File: config.mk
export PLATFORM = asap7
export DESIGN_NAME = ir_nec_receiver
export DESIGN_NICKNAME = d
export VERILOG_FILES = /design/src/rtl/ir_nec_pkg.sv /design/src/rtl/ir_sync_edge.sv /design/src/rtl/ir_nec_receiver.sv
export SDC_FILE = /design/constraint.sdc
export NUM_CORES = 1
export LEC_CHECK = 0
export ABC_AREA = 0
export ABC_CLOCK_PERIOD_IN_PS = 246
export BUFFER_PORTS_ARGS = -buffer_cell BUFx4_ASAP7_75t_R
export CORE_MARGIN = 3
export CORE_UTILIZATION = 56
export CORNER = BC
export CTS_CLUSTER_SIZE = 25
export DETAILED_ROUTE_END_ITERATION = 10
export PLACE_DENSITY = 0.74
export SLEW_MARGIN = 20
export SYNTH_ARGS = -nofsm -noshare
export SYNTH_HDL_FRONTEND = slang
export SYNTH_SLANG_ARGS = --single-unit
File: constraint.sdc
# times in ps, capacitances in fF
create_clock -name clk -period 246 [get_ports clk]
set_input_delay 49.2 -clock clk [delete_from_list [all_inputs] [get_ports clk]]
set_output_delay 49.2 -clock clk [all_outputs]
set_load 5 [all_outputs]
File: src/rtl/ir_nec_pkg.sv
// Shared types and NEC pulse-timing constants for the IR receiver.
// All durations are in microseconds and are scaled to clock ticks at elaboration.
package ir_nec_pkg;

  typedef enum logic [2:0] {
    IDLE,
    START_MARK,
    START_SPACE,
    BIT_MARK,
    BIT_SPACE,
    STOP_MARK
  } nec_state_t;

  localparam int unsigned START_MARK_MIN_US  = 8000;
  localparam int unsigned START_MARK_MAX_US  = 10000;
  localparam int unsigned START_SPACE_MIN_US = 4000;
  localparam int unsigned START_SPACE_MAX_US = 5000;
  localparam int unsigned REPEAT_MIN_US      = 2000;
  localparam int unsigned REPEAT_MAX_US      = 2500;
  localparam int unsigned MARK_MIN_US        = 400;
  localparam int unsigned MARK_MAX_US        = 750;
  localparam int unsigned BIT_ONE_US         = 1125;
  localparam int unsigned SPACE_MAX_US       = 2000;

  // Truncating conversion; 64-bit intermediate keeps large clock ratios exact.
  function automatic int unsigned us_to_ticks(input int unsigned us,
                                              input int unsigned mult,
                                              input int unsigned div);
    longint unsigned t;
    t = (longint'(us) * longint'(mult)) / longint'(div);
    return t[31:0];
  endfunction

endpackage

File: src/rtl/ir_sync_edge.sv
// Two-flop synchronizer for the raw IR level with single-cycle rise/fall pulses.
// Flops reset to 1 so the idle-high line does not produce a false edge after reset.
module ir_sync_edge (
  input  logic clk,
  input  logic reset,
  input  logic din,
  output logic rise,
  output logic fall
);

  // [0] first stage, [1] synchronized level, [2] previous synchronized level
  logic [2:0] sync_q;

  always_ff @(posedge clk or posedge reset) begin
    if (reset) sync_q <= 3'b111;
    else       sync_q <= {sync_q[1:0], din};
  end

  assign rise = sync_q[1] & ~sync_q[2];
  assign fall = ~sync_q[1] & sync_q[2];

endmodule

File: src/rtl/ir_nec_receiver.sv
// NEC infrared frame decoder: measures mark/space widths between synchronized edges,
// shifts in 2*(address+data) bits LSB first and latches fields when complements match.
module ir_nec_receiver
  import ir_nec_pkg::*;
#(
  parameter int unsigned multiplier    = 48,
  parameter int unsigned divider       = 1,
  parameter int unsigned counter_width = 20,
  parameter int unsigned address_width = 8,
  parameter int unsigned data_width    = 8
) (
  output logic [address_width-1:0] address,
  output logic [data_width-1:0]    data,
  output logic                     data_ready,
  input  logic                     ir,
  input  logic                     enable,
  input  logic                     clk,
  input  logic                     reset
);

  localparam int unsigned FRAME_BITS = 2 * (address_width + data_width);
  localparam int unsigned IDX_W      = $clog2(FRAME_BITS + 1);

  localparam logic [counter_width-1:0] T_START_MARK_MIN  = counter_width'(us_to_ticks(START_MARK_MIN_US, multiplier, divider));
  localparam logic [counter_width-1:0] T_START_MARK_MAX  = counter_width'(us_to_ticks(START_MARK_MAX_US, multiplier, divider));
  localparam logic [counter_width-1:0] T_START_SPACE_MIN = counter_width'(us_to_ticks(START_SPACE_MIN_US, multiplier, divider));
  localparam logic [counter_width-1:0] T_START_SPACE_MAX = counter_width'(us_to_ticks(START_SPACE_MAX_US, multiplier, divider));
  localparam logic [counter_width-1:0] T_REPEAT_MIN      = counter_width'(us_to_ticks(REPEAT_MIN_US, multiplier, divider));
  localparam logic [counter_width-1:0] T_REPEAT_MAX      = counter_width'(us_to_ticks(REPEAT_MAX_US, multiplier, divider));
  localparam logic [counter_width-1:0] T_MARK_MIN        = counter_width'(us_to_ticks(MARK_MIN_US, multiplier, divider));
  localparam logic [counter_width-1:0] T_MARK_MAX        = counter_width'(us_to_ticks(MARK_MAX_US, multiplier, divider));
  localparam logic [counter_width-1:0] T_BIT_ONE         = counter_width'(us_to_ticks(BIT_ONE_US, multiplier, divider));
  localparam logic [counter_width-1:0] T_SPACE_MAX       = counter_width'(us_to_ticks(SPACE_MAX_US, multiplier, divider));

  logic                     ir_rise, ir_fall;
  logic [counter_width-1:0] tick_cnt;
  logic                     saturated;
  nec_state_t               state, state_next;
  logic [FRAME_BITS-1:0]    shift_reg;
  logic [IDX_W-1:0]         bit_idx;
  logic                     shift_en, shift_bit, idx_clr, frame_done, frame_ok;
  logic [address_width-1:0] addr_f, addr_n;
  logic [data_width-1:0]    data_f, data_n;

  ir_sync_edge u_sync (
    .clk   (clk),
    .reset (reset),
    .din   (ir),
    .rise  (ir_rise),
    .fall  (ir_fall)
  );

  function automatic logic in_range(input logic [counter_width-1:0] v,
                                    input logic [counter_width-1:0] lo,
                                    input logic [counter_width-1:0] hi);
    return (v >= lo) && (v <= hi);
  endfunction

  always_ff @(posedge clk or posedge reset) begin
    if (reset)                  tick_cnt <= '0;
    else if (ir_rise | ir_fall) tick_cnt <= '0;
    else if (!saturated)        tick_cnt <= tick_cnt + 1'b1;
  end

  assign saturated = &tick_cnt;

  // Shift is LSB-first from the top, so after a full frame bit 0 holds the first bit received.
  assign addr_f   = shift_reg[address_width-1:0];
  assign addr_n   = shift_reg[2*address_width-1:address_width];
  assign data_f   = shift_reg[2*address_width +: data_width];
  assign data_n   = shift_reg[2*address_width+data_width +: data_width];
  assign frame_ok = (addr_n == ~addr_f) && (data_n == ~data_f);

  always_ff @(posedge clk or posedge reset) begin
    if (reset) state <= IDLE;
    else       state <= state_next;
  end

  always_comb begin
    state_next = state;
    shift_en   = 1'b0;
    shift_bit  = 1'b0;
    idx_clr    = 1'b0;
    frame_done = 1'b0;
    if (!enable) begin
      state_next = IDLE;
    end else begin
      case (state)
        IDLE: begin
          if (ir_fall) state_next = START_MARK;
        end
        START_MARK: begin
          if (ir_rise)
            state_next = in_range(tick_cnt, T_START_MARK_MIN, T_START_MARK_MAX) ? START_SPACE : IDLE;
          else if (saturated)
            state_next = IDLE;
        end
        START_SPACE: begin
          if (ir_fall) begin
            if (in_range(tick_cnt, T_START_SPACE_MIN, T_START_SPACE_MAX)) begin
              state_next = BIT_MARK;
              idx_clr    = 1'b1;
            end else if (in_range(tick_cnt, T_REPEAT_MIN, T_REPEAT_MAX)) begin
              state_next = IDLE;  // repeat code carries no new fields
            end else begin
              state_next = IDLE;
            end
          end else if (saturated) begin
            state_next = IDLE;
          end
        end
        BIT_MARK: begin
          if (ir_rise)
            state_next = in_range(tick_cnt, T_MARK_MIN, T_MARK_MAX) ? BIT_SPACE : IDLE;
          else if (saturated)
            state_next = IDLE;
        end
        BIT_SPACE: begin
          if (ir_fall) begin
            if (in_range(tick_cnt, T_MARK_MIN, T_SPACE_MAX)) begin
              shift_en   = 1'b1;
              shift_bit  = (tick_cnt >= T_BIT_ONE);
              state_next = (bit_idx == IDX_W'(FRAME_BITS - 1)) ? STOP_MARK : BIT_MARK;
            end else begin
              state_next = IDLE;
            end
          end else if (tick_cnt > T_SPACE_MAX) begin
            state_next = IDLE;
          end
        end
        STOP_MARK: begin
          if (ir_rise) begin
            frame_done = in_range(tick_cnt, T_MARK_MIN, T_MARK_MAX) && frame_ok;
            state_next = IDLE;
          end else if (saturated) begin
            state_next = IDLE;
          end
        end
        default: state_next = IDLE;
      endcase
    end
  end

  always_ff @(posedge clk or posedge reset) begin
    if (reset) begin
      shift_reg <= '0;
      bit_idx   <= '0;
    end else if (!enable) begin
      shift_reg <= '0;
      bit_idx   <= '0;
    end else begin
      if (idx_clr)
        bit_idx <= '0;
      else if (shift_en)
        bit_idx <= bit_idx + IDX_W'(1);
      if (shift_en)
        shift_reg <= {shift_bit, shift_reg[FRAME_BITS-1:1]};
    end
  end

  always_ff @(posedge clk or posedge reset) begin
    if (reset) begin
      address    <= '0;
      data       <= '0;
      data_ready <= 1'b0;
    end else begin
      data_ready <= frame_done;
      if (frame_done) begin
        address <= addr_f;
        data    <= data_f;
      end
    end
  end

endmodule

# --- Yosys cells after proc, flatten, opt, wreduce, memory -nomap -nowiden ---
# Cells that the tools add are included.
totals:
  reg_bits: 81
  n_memories: 0
  mem_bits_rw: 0
  inputBits: 4
  latchBits: 0
  rom_bits: 0
  elab_cells: 84
  output_inout_bits: 17
op_classes:
  eq_ne: 13
  multipliers: 0
  bitwise: 7
  add_sub_neg: 2
  mux: 36
  magnitude_cmp: 9
  div_mod_pow: 0
  shifts: 0
  reduce_logical: 9
op_table:
  columns: ["operator", "count"]
  rows:
  - ["$mux W32", 2]
  - ["$mux W20", 2]
  - ["$mux W3", 12]
  - ["$add A20 B1 Y20 const B", 1]
  - ["$ge A20 B15 Y1 const B", 1]
  - ["$ge A20 B16 Y1 const B", 1]
  - ["$ge A20 B18 Y1 const B", 1]
  - ["$ge A20 B19 Y1 const B", 1]
  - ["$gt A20 B17 Y1 const B", 1]
  - ["$le A20 B16 Y1 const B", 1]
  - ["$le A20 B17 Y1 const B", 1]
  - ["$le A20 B18 Y1 const B", 1]
  - ["$le A20 B19 Y1 const B", 1]
  - ["$reduce_and A20 Y1", 1]
  - ["$mux W6", 3]
  - ["$pmux W3 S6", 1]
  - ["$eq A8 B8 Y1", 2]
  - ["$not A8 Y8", 2]
  - ["$mux W1", 14]
  - ["$add A6 B1 Y6 const B", 1]
  - ["$eq A3 B2 Y1 const B", 2]
  - ["$eq A3 B3 Y1 const B", 2]
  - ["$eq A6 B5 Y1 const B", 1]
  - ["$logic_and A1 B1 Y1", 6]
  - ["11 further kinds", 15]

# --- Depth between registers and ports, before layout ---
# Gate-level depths: netlist of run 1.
logic_depth:
  depth_word: 9
  depth_mapped: 9
  depth_no_buf: 6

# --- Modules after synthesis ---
# From an unflattened synthesis of run 1, not the netlist that was laid out.
unflattened:
  hier_cells: 482
  hier_area_um2: 69.926
modules_own_cells:
  columns: ["mod", "n_inst", "cells_each", "seq_area_each_um2", "area_each_um2"]
  rows:
  - ["ir_nec_receiver", 1, 473, 29.568, 68.336]
  - ["ir_sync_edge", 1, 9, 1.137, 1.589]

# --- Worst setup path after synthesis of run 1 ---
# OpenSTA, ideal clock, no wires.
synth_path:
  path_type: "flip-flop to flip-flop"
  startpoint: "register tick_cnt[4]"
  endpoint: "register tick_cnt[17]"
  path_stages_with_launch: 8
  period_less_slack_ps: 239.1
  n_path_buf: 1
  arrival_time_ps: 224.4
  setup_time_ps: 14.6
  t_required_ps: 231.4
  path_slack_ps: 6.9
  cell_sequence: "DFFASRHQNx1 OR4x1 OR2x2 BUFx3 OR4x1 OR3x1 XOR2x2 AND2x2"
synth_between:
  elab_chain_len: 3
  elab_cells_between_ends: 5
  classes_between: "add/sub: 1; eq/ne: 1; mux: 2; reduce/logical: 1"
synth_lines:
  columns: ["item", "line_no", "rtl"]
  rows:
  - ["start: declaration", "ir_nec_receiver.sv:36", "logic [counter_width-1:0] tick_cnt;"]
  - ["start signal: assignment", "ir_nec_receiver.sv:62", "else if (!saturated) tick_cnt <= tick_cnt + 1'b1;"]
  - ["$add A20 B1 Y20", "ir_nec_receiver.sv:62", null]
  - ["$mux W20", "ir_nec_receiver.sv:62", null]
  - ["$mux W20", "ir_nec_receiver.sv:61", "else if (ir_rise | ir_fall) tick_cnt <= '0;"]
# Parallel ways exist; a longest one is shown, timed or not. The select of a mux whose other input is x is not followed.
# A chain may end at the register's enable or synchronous reset.

# --- Worst setup path in the final report of run 1 ---
layout_path:
  startpoint: "register tick_cnt[3]"
  endpoint: "register shift_reg[4]"
layout_between:
  elab_chain_len: 7
  elab_cells_between_ends: 8
  classes_between: "order compare: 2; eq/ne: 1; mux: 4; reduce/logical: 1"
layout_lines:
  columns: ["item", "line_no", "rtl"]
  rows:
  - ["$ge A20 B15 Y1 or $le A20 B17 Y1 (tied branches)", "ir_nec_receiver.sv:56", "return (v >= lo) && (v <= hi);"]
  - ["$logic_and A1 B1 Y1 (*)", "ir_nec_receiver.sv:56", null]
  - ["$mux W1 (*)", "ir_nec_receiver.sv:120", "if (in_range(tick_cnt, T_MARK_MIN, T_SPACE_MAX)) begin"]
  - ["$mux W1 (*)", "ir_nec_receiver.sv:119", "if (ir_fall) begin"]
  - ["$mux W1 (*)", "ir_nec_receiver.sv:88", "case (state)"]
  - ["$mux W1 (*)", "ir_nec_receiver.sv:85", "if (!enable) begin"]
  - ["$ne A2 B1 Y1 (no line) (*)", null, null]
  - ["end signal: assignment", "ir_nec_receiver.sv:157", "shift_reg <= {shift_bit, shift_reg[FRAME_BITS-1:1]};"]
  - ["end: declaration", "ir_nec_receiver.sv:39", "logic [FRAME_BITS-1:0] shift_reg;"]
# Mark *: on every way between the ends. The rest lies on a longest branch, timed or not.

==> results.sh, run 1 <==
export IMPL_status="completed"
export IMPL_dpl_cell_area_um2=78.0
export IMPL_ff2ff_setup_slack_ps=3
export IMPL_final_cells=707
export IMPL_drt_iter0_drc=144
export IMPL_stdcell_area_um2=80.8
export IMPL_num_antenna_cells=0
export IMPL_drc=0
export IMPL_fp_dieW_um=17.2
export IMPL_root_buffer="BUFx4"
export IMPL_synthDominantCellAreaShare=0.441
export IMPL_yosys_warnings=1
export IMPL_fin_skew_ps=3.33
export IMPL_worstMarginPinSlew_ps=123
export IMPL_setup_viol=0
export IMPL_drive_above_1_share=0.338
export IMPL_crit_path_end_kind="register"
export IMPL_worstPathRequired_ps=281
export IMPL_dr_wl_m4_um=141
export IMPL_dieArea_um2=294
export IMPL_fin_nets=627
export IMPL_ys_ff_latch=81
export IMPL_crit_buf_inv=1
export IMPL_initial_core_util=0.580
export IMPL_fin_crit_ps=243
export IMPL_rows=40
export IMPL_hold_class="primary input to register"
export IMPL_grt_ovfl_total=0
export IMPL_synth_area_top_cells="DFFASRHQNx1, OA211x2, AO21x1, INVx1, OA21x2"
export IMPL_seq_area_frac_synth=0.441
export IMPL_total_power_mw=0.704
export IMPL_report_final_slew_viol_count=0
export IMPL_hold_violations=0
export IMPL_cp_top_family="simple AND/OR/NAND/NOR gates"
export IMPL_clock_fmax_ghz=4.11
export IMPL_hpwl_um=966
export IMPL_routabilityCongestion=0.571
export IMPL_design_core_area_um2=120
export IMPL_r2r_start="tick_cnt[3]"
export IMPL_numCtsBuffers=9
export IMPL_cts_sinks=81
export IMPL_dp_slack_ps=-4.25
export IMPL_cts_tree="built"
export IMPL_fillerInstances=648
export IMPL_drt_m2_wl_um=532
export IMPL_whs_ps=15.2
export IMPL_first_pass_iters=4
export IMPL_finalSetupTns_ps=0
export IMPL_dr_wl_m3_um=675
export IMPL_r2r_end="shift_reg[4]"
export IMPL_start_kind="register"
export IMPL_crit_cells=7
export IMPL_setup_ws_ps=2.56
export IMPL_grt_pass1_wl_mm=2.23
export IMPL_viasPerCell=7.16
export IMPL_slowest_stage="DFFASRHQNx1"
export IMPL_synth_flop_cell="DFFASRHQNx1"
export IMPL_r2r_cells=7
export IMPL_ant_nets=0
export IMPL_synth_distinct_cells=38
export IMPL_yosysTopAreaCell="DFFASRHQNx1"
export IMPL_htreeDepth=3
export IMPL_cp_slowest_stage_delay_ps=45
export IMPL_grt_max_degree=35
export IMPL_insertion_delay_ps=49
export IMPL_synth_cells=495
export IMPL_drt_total_wl_mm=1.38
export IMPL_syn_avg_cell_area_um2=0.141
export IMPL_hold_depth=2
export IMPL_max_clock_path_buffers=2
export IMPL_utilization=0.672
export IMPL_maxSlewHeadroom=0.614
export IMPL_synth_async_reset_ratio=1.00
export IMPL_post_drt_wl_per_cell_um=1.94
export IMPL_dpl_cell_count=679
export IMPL_leakage_nw=45.8
export IMPL_vias=5065
export IMPL_powerDensity_mw_per_mm2=8720
export IMPL_syn2layout_area_growth_pct=16.0
export IMPL_grt_pass1_vias=4540
export IMPL_die_y_um=17.2
export IMPL_rsz0062_at_grt="no"
export IMPL_period_share=0.990
export IMPL_crit_chain="AND4x1 -> AND5x1 -> AND4x2 -> OA21x2 -> BUFx6f -> AO21x1 -> OA211x2"
export IMPL_gr_usage_all_layers=0.0562
export IMPL_port_buffers=20
export IMPL_crit_type="register to register"
export IMPL_synth_cell_area_um2=69.6
export IMPL_peakVddDrop_uv=6090
export IMPL_crit_path_end="shift_reg[4]"
export IMPL_setup_worst_path_start="tick_cnt[3]"
export IMPL_crit_fanout=29
export IMPL_clk_pin_slew_worst_paths_ps=19
export IMPL_arrival_ps=278
export IMPL_drv_max_cap_violation_count=0
export IMPL_largest_register_ffs=32
export IMPL_final_cell_mix="DFFASRHQNx1, TIEHIx1, INVx1, BUFx3, AO21x1"
export IMPL_io_pins=21
cell families (layout without fill, tap and decap cells):
family          Yosys count  in the layout  share of synthesized area
compound gates          140            140                      0.226
xor+xnor                 21             21                     0.0486
buf+inv                 114            165                     0.0959
flops                    81             81                      0.441
other cells               1             81                   0.000628
simple gates            138            139                      0.188
synthesized netlist by cell type, drive strengths merged (3+ instances only):
master / instances
DFFASRHQN: 81
INV: 80
AO21: 42
OA211: 38
OR3: 37
BUF: 34
OA21: 32
AND3: 23
AND2: 18
XNOR2: 18
OR4: 15
OAI21: 10
NOR2: 9
AND5: 8
AND4: 7
NAND2: 7
OR5: 7
OR2: 6
AO31: 4
AOI21: 4
AOI211: 3
XOR2: 3
worst min path at each step:
stage / startpoint / to / slack (ps)
after floorplan: u_sync.sync_q[0] / u_sync.sync_q[1] / 31
final: ir / u_sync.sync_q[0] / 15
after CTS: ir / u_sync.sync_q[0] / 2
after global placement: u_sync.sync_q[0] / u_sync.sync_q[1] / 31
after global routing: ir / u_sync.sync_q[0] / 12
after detailed placement: u_sync.sync_q[0] / u_sync.sync_q[1] / 32
final cells by class:
cell class                      instances  area (µm²)  area share
Tap cell                               80        2.33      0.0289
Inverter                               80        3.51      0.0435
Clock inverter                          4       0.335     0.00415
Multi-Input combinational cell        300        32.4       0.401
Sequential cell                        81        30.7       0.380
Clock buffer                           11        1.22      0.0152
Tie cell                               81        3.54      0.0439
Timing Repair Buffer                   70        6.69      0.0829
report_power, final:
part	internal, mW	total, mW	leakage, nW	switching [mW]
clock network	0.129	0.304	1.20	0.175
registers	0.301	0.306	8.33	0.00470
logic	0.0330	0.0941	36.3	0.0611
total	0.464	0.704	45.8	0.240
routing by layer:
layer	track usage	share of wire
M5	0.0157	0.019
M3	0.112	0.49
M2	0.131	0.39
M7	0	0
M6	0	0
M4	0.0142	0.10
timing repair:
item | in CTS | in global routing
pin swaps | 2 | 0
cloned | 1 | 0
endpoints found under the hold margin | 0 | 1
setup endpoints to repair | 30 | 32
hold buffers | 0 | 1
setup buffers | 2 | 9
gates resized for setup | 1 | 1
(Power assumes the default switching activity.)
==> run 2: changes to the inputs <==
--- a/config.mk
+++ b/config.mk
@@ -13,6 +13,7 @@
 export CORNER = BC
 export CTS_CLUSTER_SIZE = 25
 export DETAILED_ROUTE_END_ITERATION = 10
+export GPL_TIMING_DRIVEN = 0
 export PLACE_DENSITY = 0.74
 export SLEW_MARGIN = 20
 export SYNTH_ARGS = -nofsm -noshare
==> results.sh, run 2 (synthesis results as in run 1) <==
export IMPL_status="completed"
export IMPL_gr_usage_all_layers=0.0573
export IMPL_fillerInstances=633
export IMPL_rows=40
export IMPL_fp_dieW_um=17.2
export IMPL_insertion_delay_ps=49
export IMPL_period_share=0.989
export IMPL_maxSlewHeadroom=0.797
export IMPL_io_pins=21
export IMPL_final_cell_mix="DFFASRHQNx1, TIEHIx1, INVx1, AO21x1, BUFx3"
export IMPL_clk_pin_slew_worst_paths_ps=20
export IMPL_setup_viol=0
export IMPL_start_kind="register"
export IMPL_dp_slack_ps=-10.1
export IMPL_ant_nets=0
export IMPL_dr_wl_m3_um=753
export IMPL_routabilityCongestion=0.570
export IMPL_drive_above_1_share=0.360
export IMPL_dr_wl_m4_um=148
export IMPL_whs_ps=14.4
export IMPL_drc=0
export IMPL_crit_path_end_kind="register"
export IMPL_fin_nets=646
export IMPL_largest_register_ffs=32
export IMPL_finalSetupTns_ps=0
export IMPL_port_buffers=20
export IMPL_drt_total_wl_mm=1.46
export IMPL_total_power_mw=0.761
export IMPL_regArea_um2=30.7
export IMPL_vias=5193
export IMPL_crit_type="register to register"
export IMPL_post_drt_wl_per_cell_um=2.01
export IMPL_powerDensity_mw_per_mm2=9080
export IMPL_viasPerCell=7.14
export IMPL_syn2layout_area_growth_pct=20.4
export IMPL_die_y_um=17.2
export IMPL_peakVddDrop_uv=6010
export IMPL_drv_max_cap_violation_count=0
export IMPL_final_cells=727
export IMPL_drt_iter0_drc=131
export IMPL_grt_ovfl_total=0
export IMPL_fin_skew_ps=3.07
export IMPL_arrival_ps=278
export IMPL_crit_fanout=10
export IMPL_leakage_nw=49.8
export IMPL_fin_crit_ps=243
export IMPL_num_antenna_cells=0
export IMPL_hpwl_mm=1.03
export IMPL_drt_m2_wl_um=533
export IMPL_dieArea_um2=294
export IMPL_worstPathRequired_ps=281
export IMPL_report_final_slew_viol_count=0
export IMPL_setup_ws_ps=2.75
export IMPL_cts_sinks=81
export IMPL_htreeDepth=3
export IMPL_worstMarginPinSlew_ps=65.0
export IMPL_max_clock_path_buffers=2
export IMPL_dpl_cell_count=677
export IMPL_clock_fmax_ghz=4.11
export IMPL_cts_tree="built"
export IMPL_grt_max_degree=35
export IMPL_multi_input_area_um2=32.3
export IMPL_root_buffer="BUFx4"
export IMPL_first_pass_iters=4
export IMPL_design_core_area_um2=120
export IMPL_grt_pass1_wl_mm=2.28
export IMPL_hold_class="primary input to register"
export IMPL_grt_pass1_vias=4503
export IMPL_numCtsBuffers=9
export IMPL_initial_core_util=0.580
export IMPL_hold_violations=0
-- run 2: layout make-up --
| cell class | count | share of cell area |
|---|---|---|
| timing repair buffer | 55 | 0.0690 |
| clock buffer | 12 | 0.0186 |
| tap | 80 | 0.0278 |
| sequential | 81 | 0.366 |
| buffer | 34 | 0.0417 |
| tie | 81 | 0.0422 |
| clock inverter | 4 | 0.00695 |
| multi-input combinational | 300 | 0.385 |
| inverter | 80 | 0.0422 |
-- run 2: path summary, 6_finish.rpt --
check	from	to	slack, ps	cells after the start
max reg2reg	tick_cnt[5]	shift_reg[5]	3	9
max in group asynchronous	reset	u_sync.sync_q[0]	128	4
min reg2reg	u_sync.sync_q[0]	u_sync.sync_q[1]	32	1
min	ir	u_sync.sync_q[0]	14	2
min in group asynchronous	reset	bit_idx[2]	16	2
max	tick_cnt[5]	shift_reg[5]	3	9
-- run 2: power breakdown --
group	switching (mW)	internal (mW)	total, mW
Combinational	0.0612	0.0371	0.0983
Sequential	0.00580	0.301	0.307
Clock	0.184	0.172	0.356
Total	0.251	0.510	0.761
-- run 2: routing by layer --
layer	global-route usage	part of all wire	up-vias
M4	0.0132	0.10	29
M5	0.0151	0.017	0
M3	0.116	0.52	336
M2	0.133	0.37	2897
M6	0	0	0
M1	-	-	1931
M7	0	0	-
-- run 2: metrics by stage --
step                 util  area, µm²
global route        0.698       83.9
finish              0.698       83.9
global placement    0.645       77.5
floorplan               -       73.2
CTS                 0.681       81.9
detailed placement  0.651       78.2
-- run 2: critical path, cell delays in order, from the launching register on --
cell	delay, ps
DFFASRHQNx1	41
BUFx3	19
AND2x2	17
AND5x1	32
AND4x2	29
OA21x2	20
BUFx6f	16
BUFx12f	16
AO21x1	13
OA211x2	19
-- run 2: timing repair --
item,CTS,global route
gates resized for setup,5,8
pin swaps,4,4
endpoints found under the hold margin,0,1
hold buffers,0,1
cloned,2,0
setup endpoints to repair,48,31
setup buffers,13,18
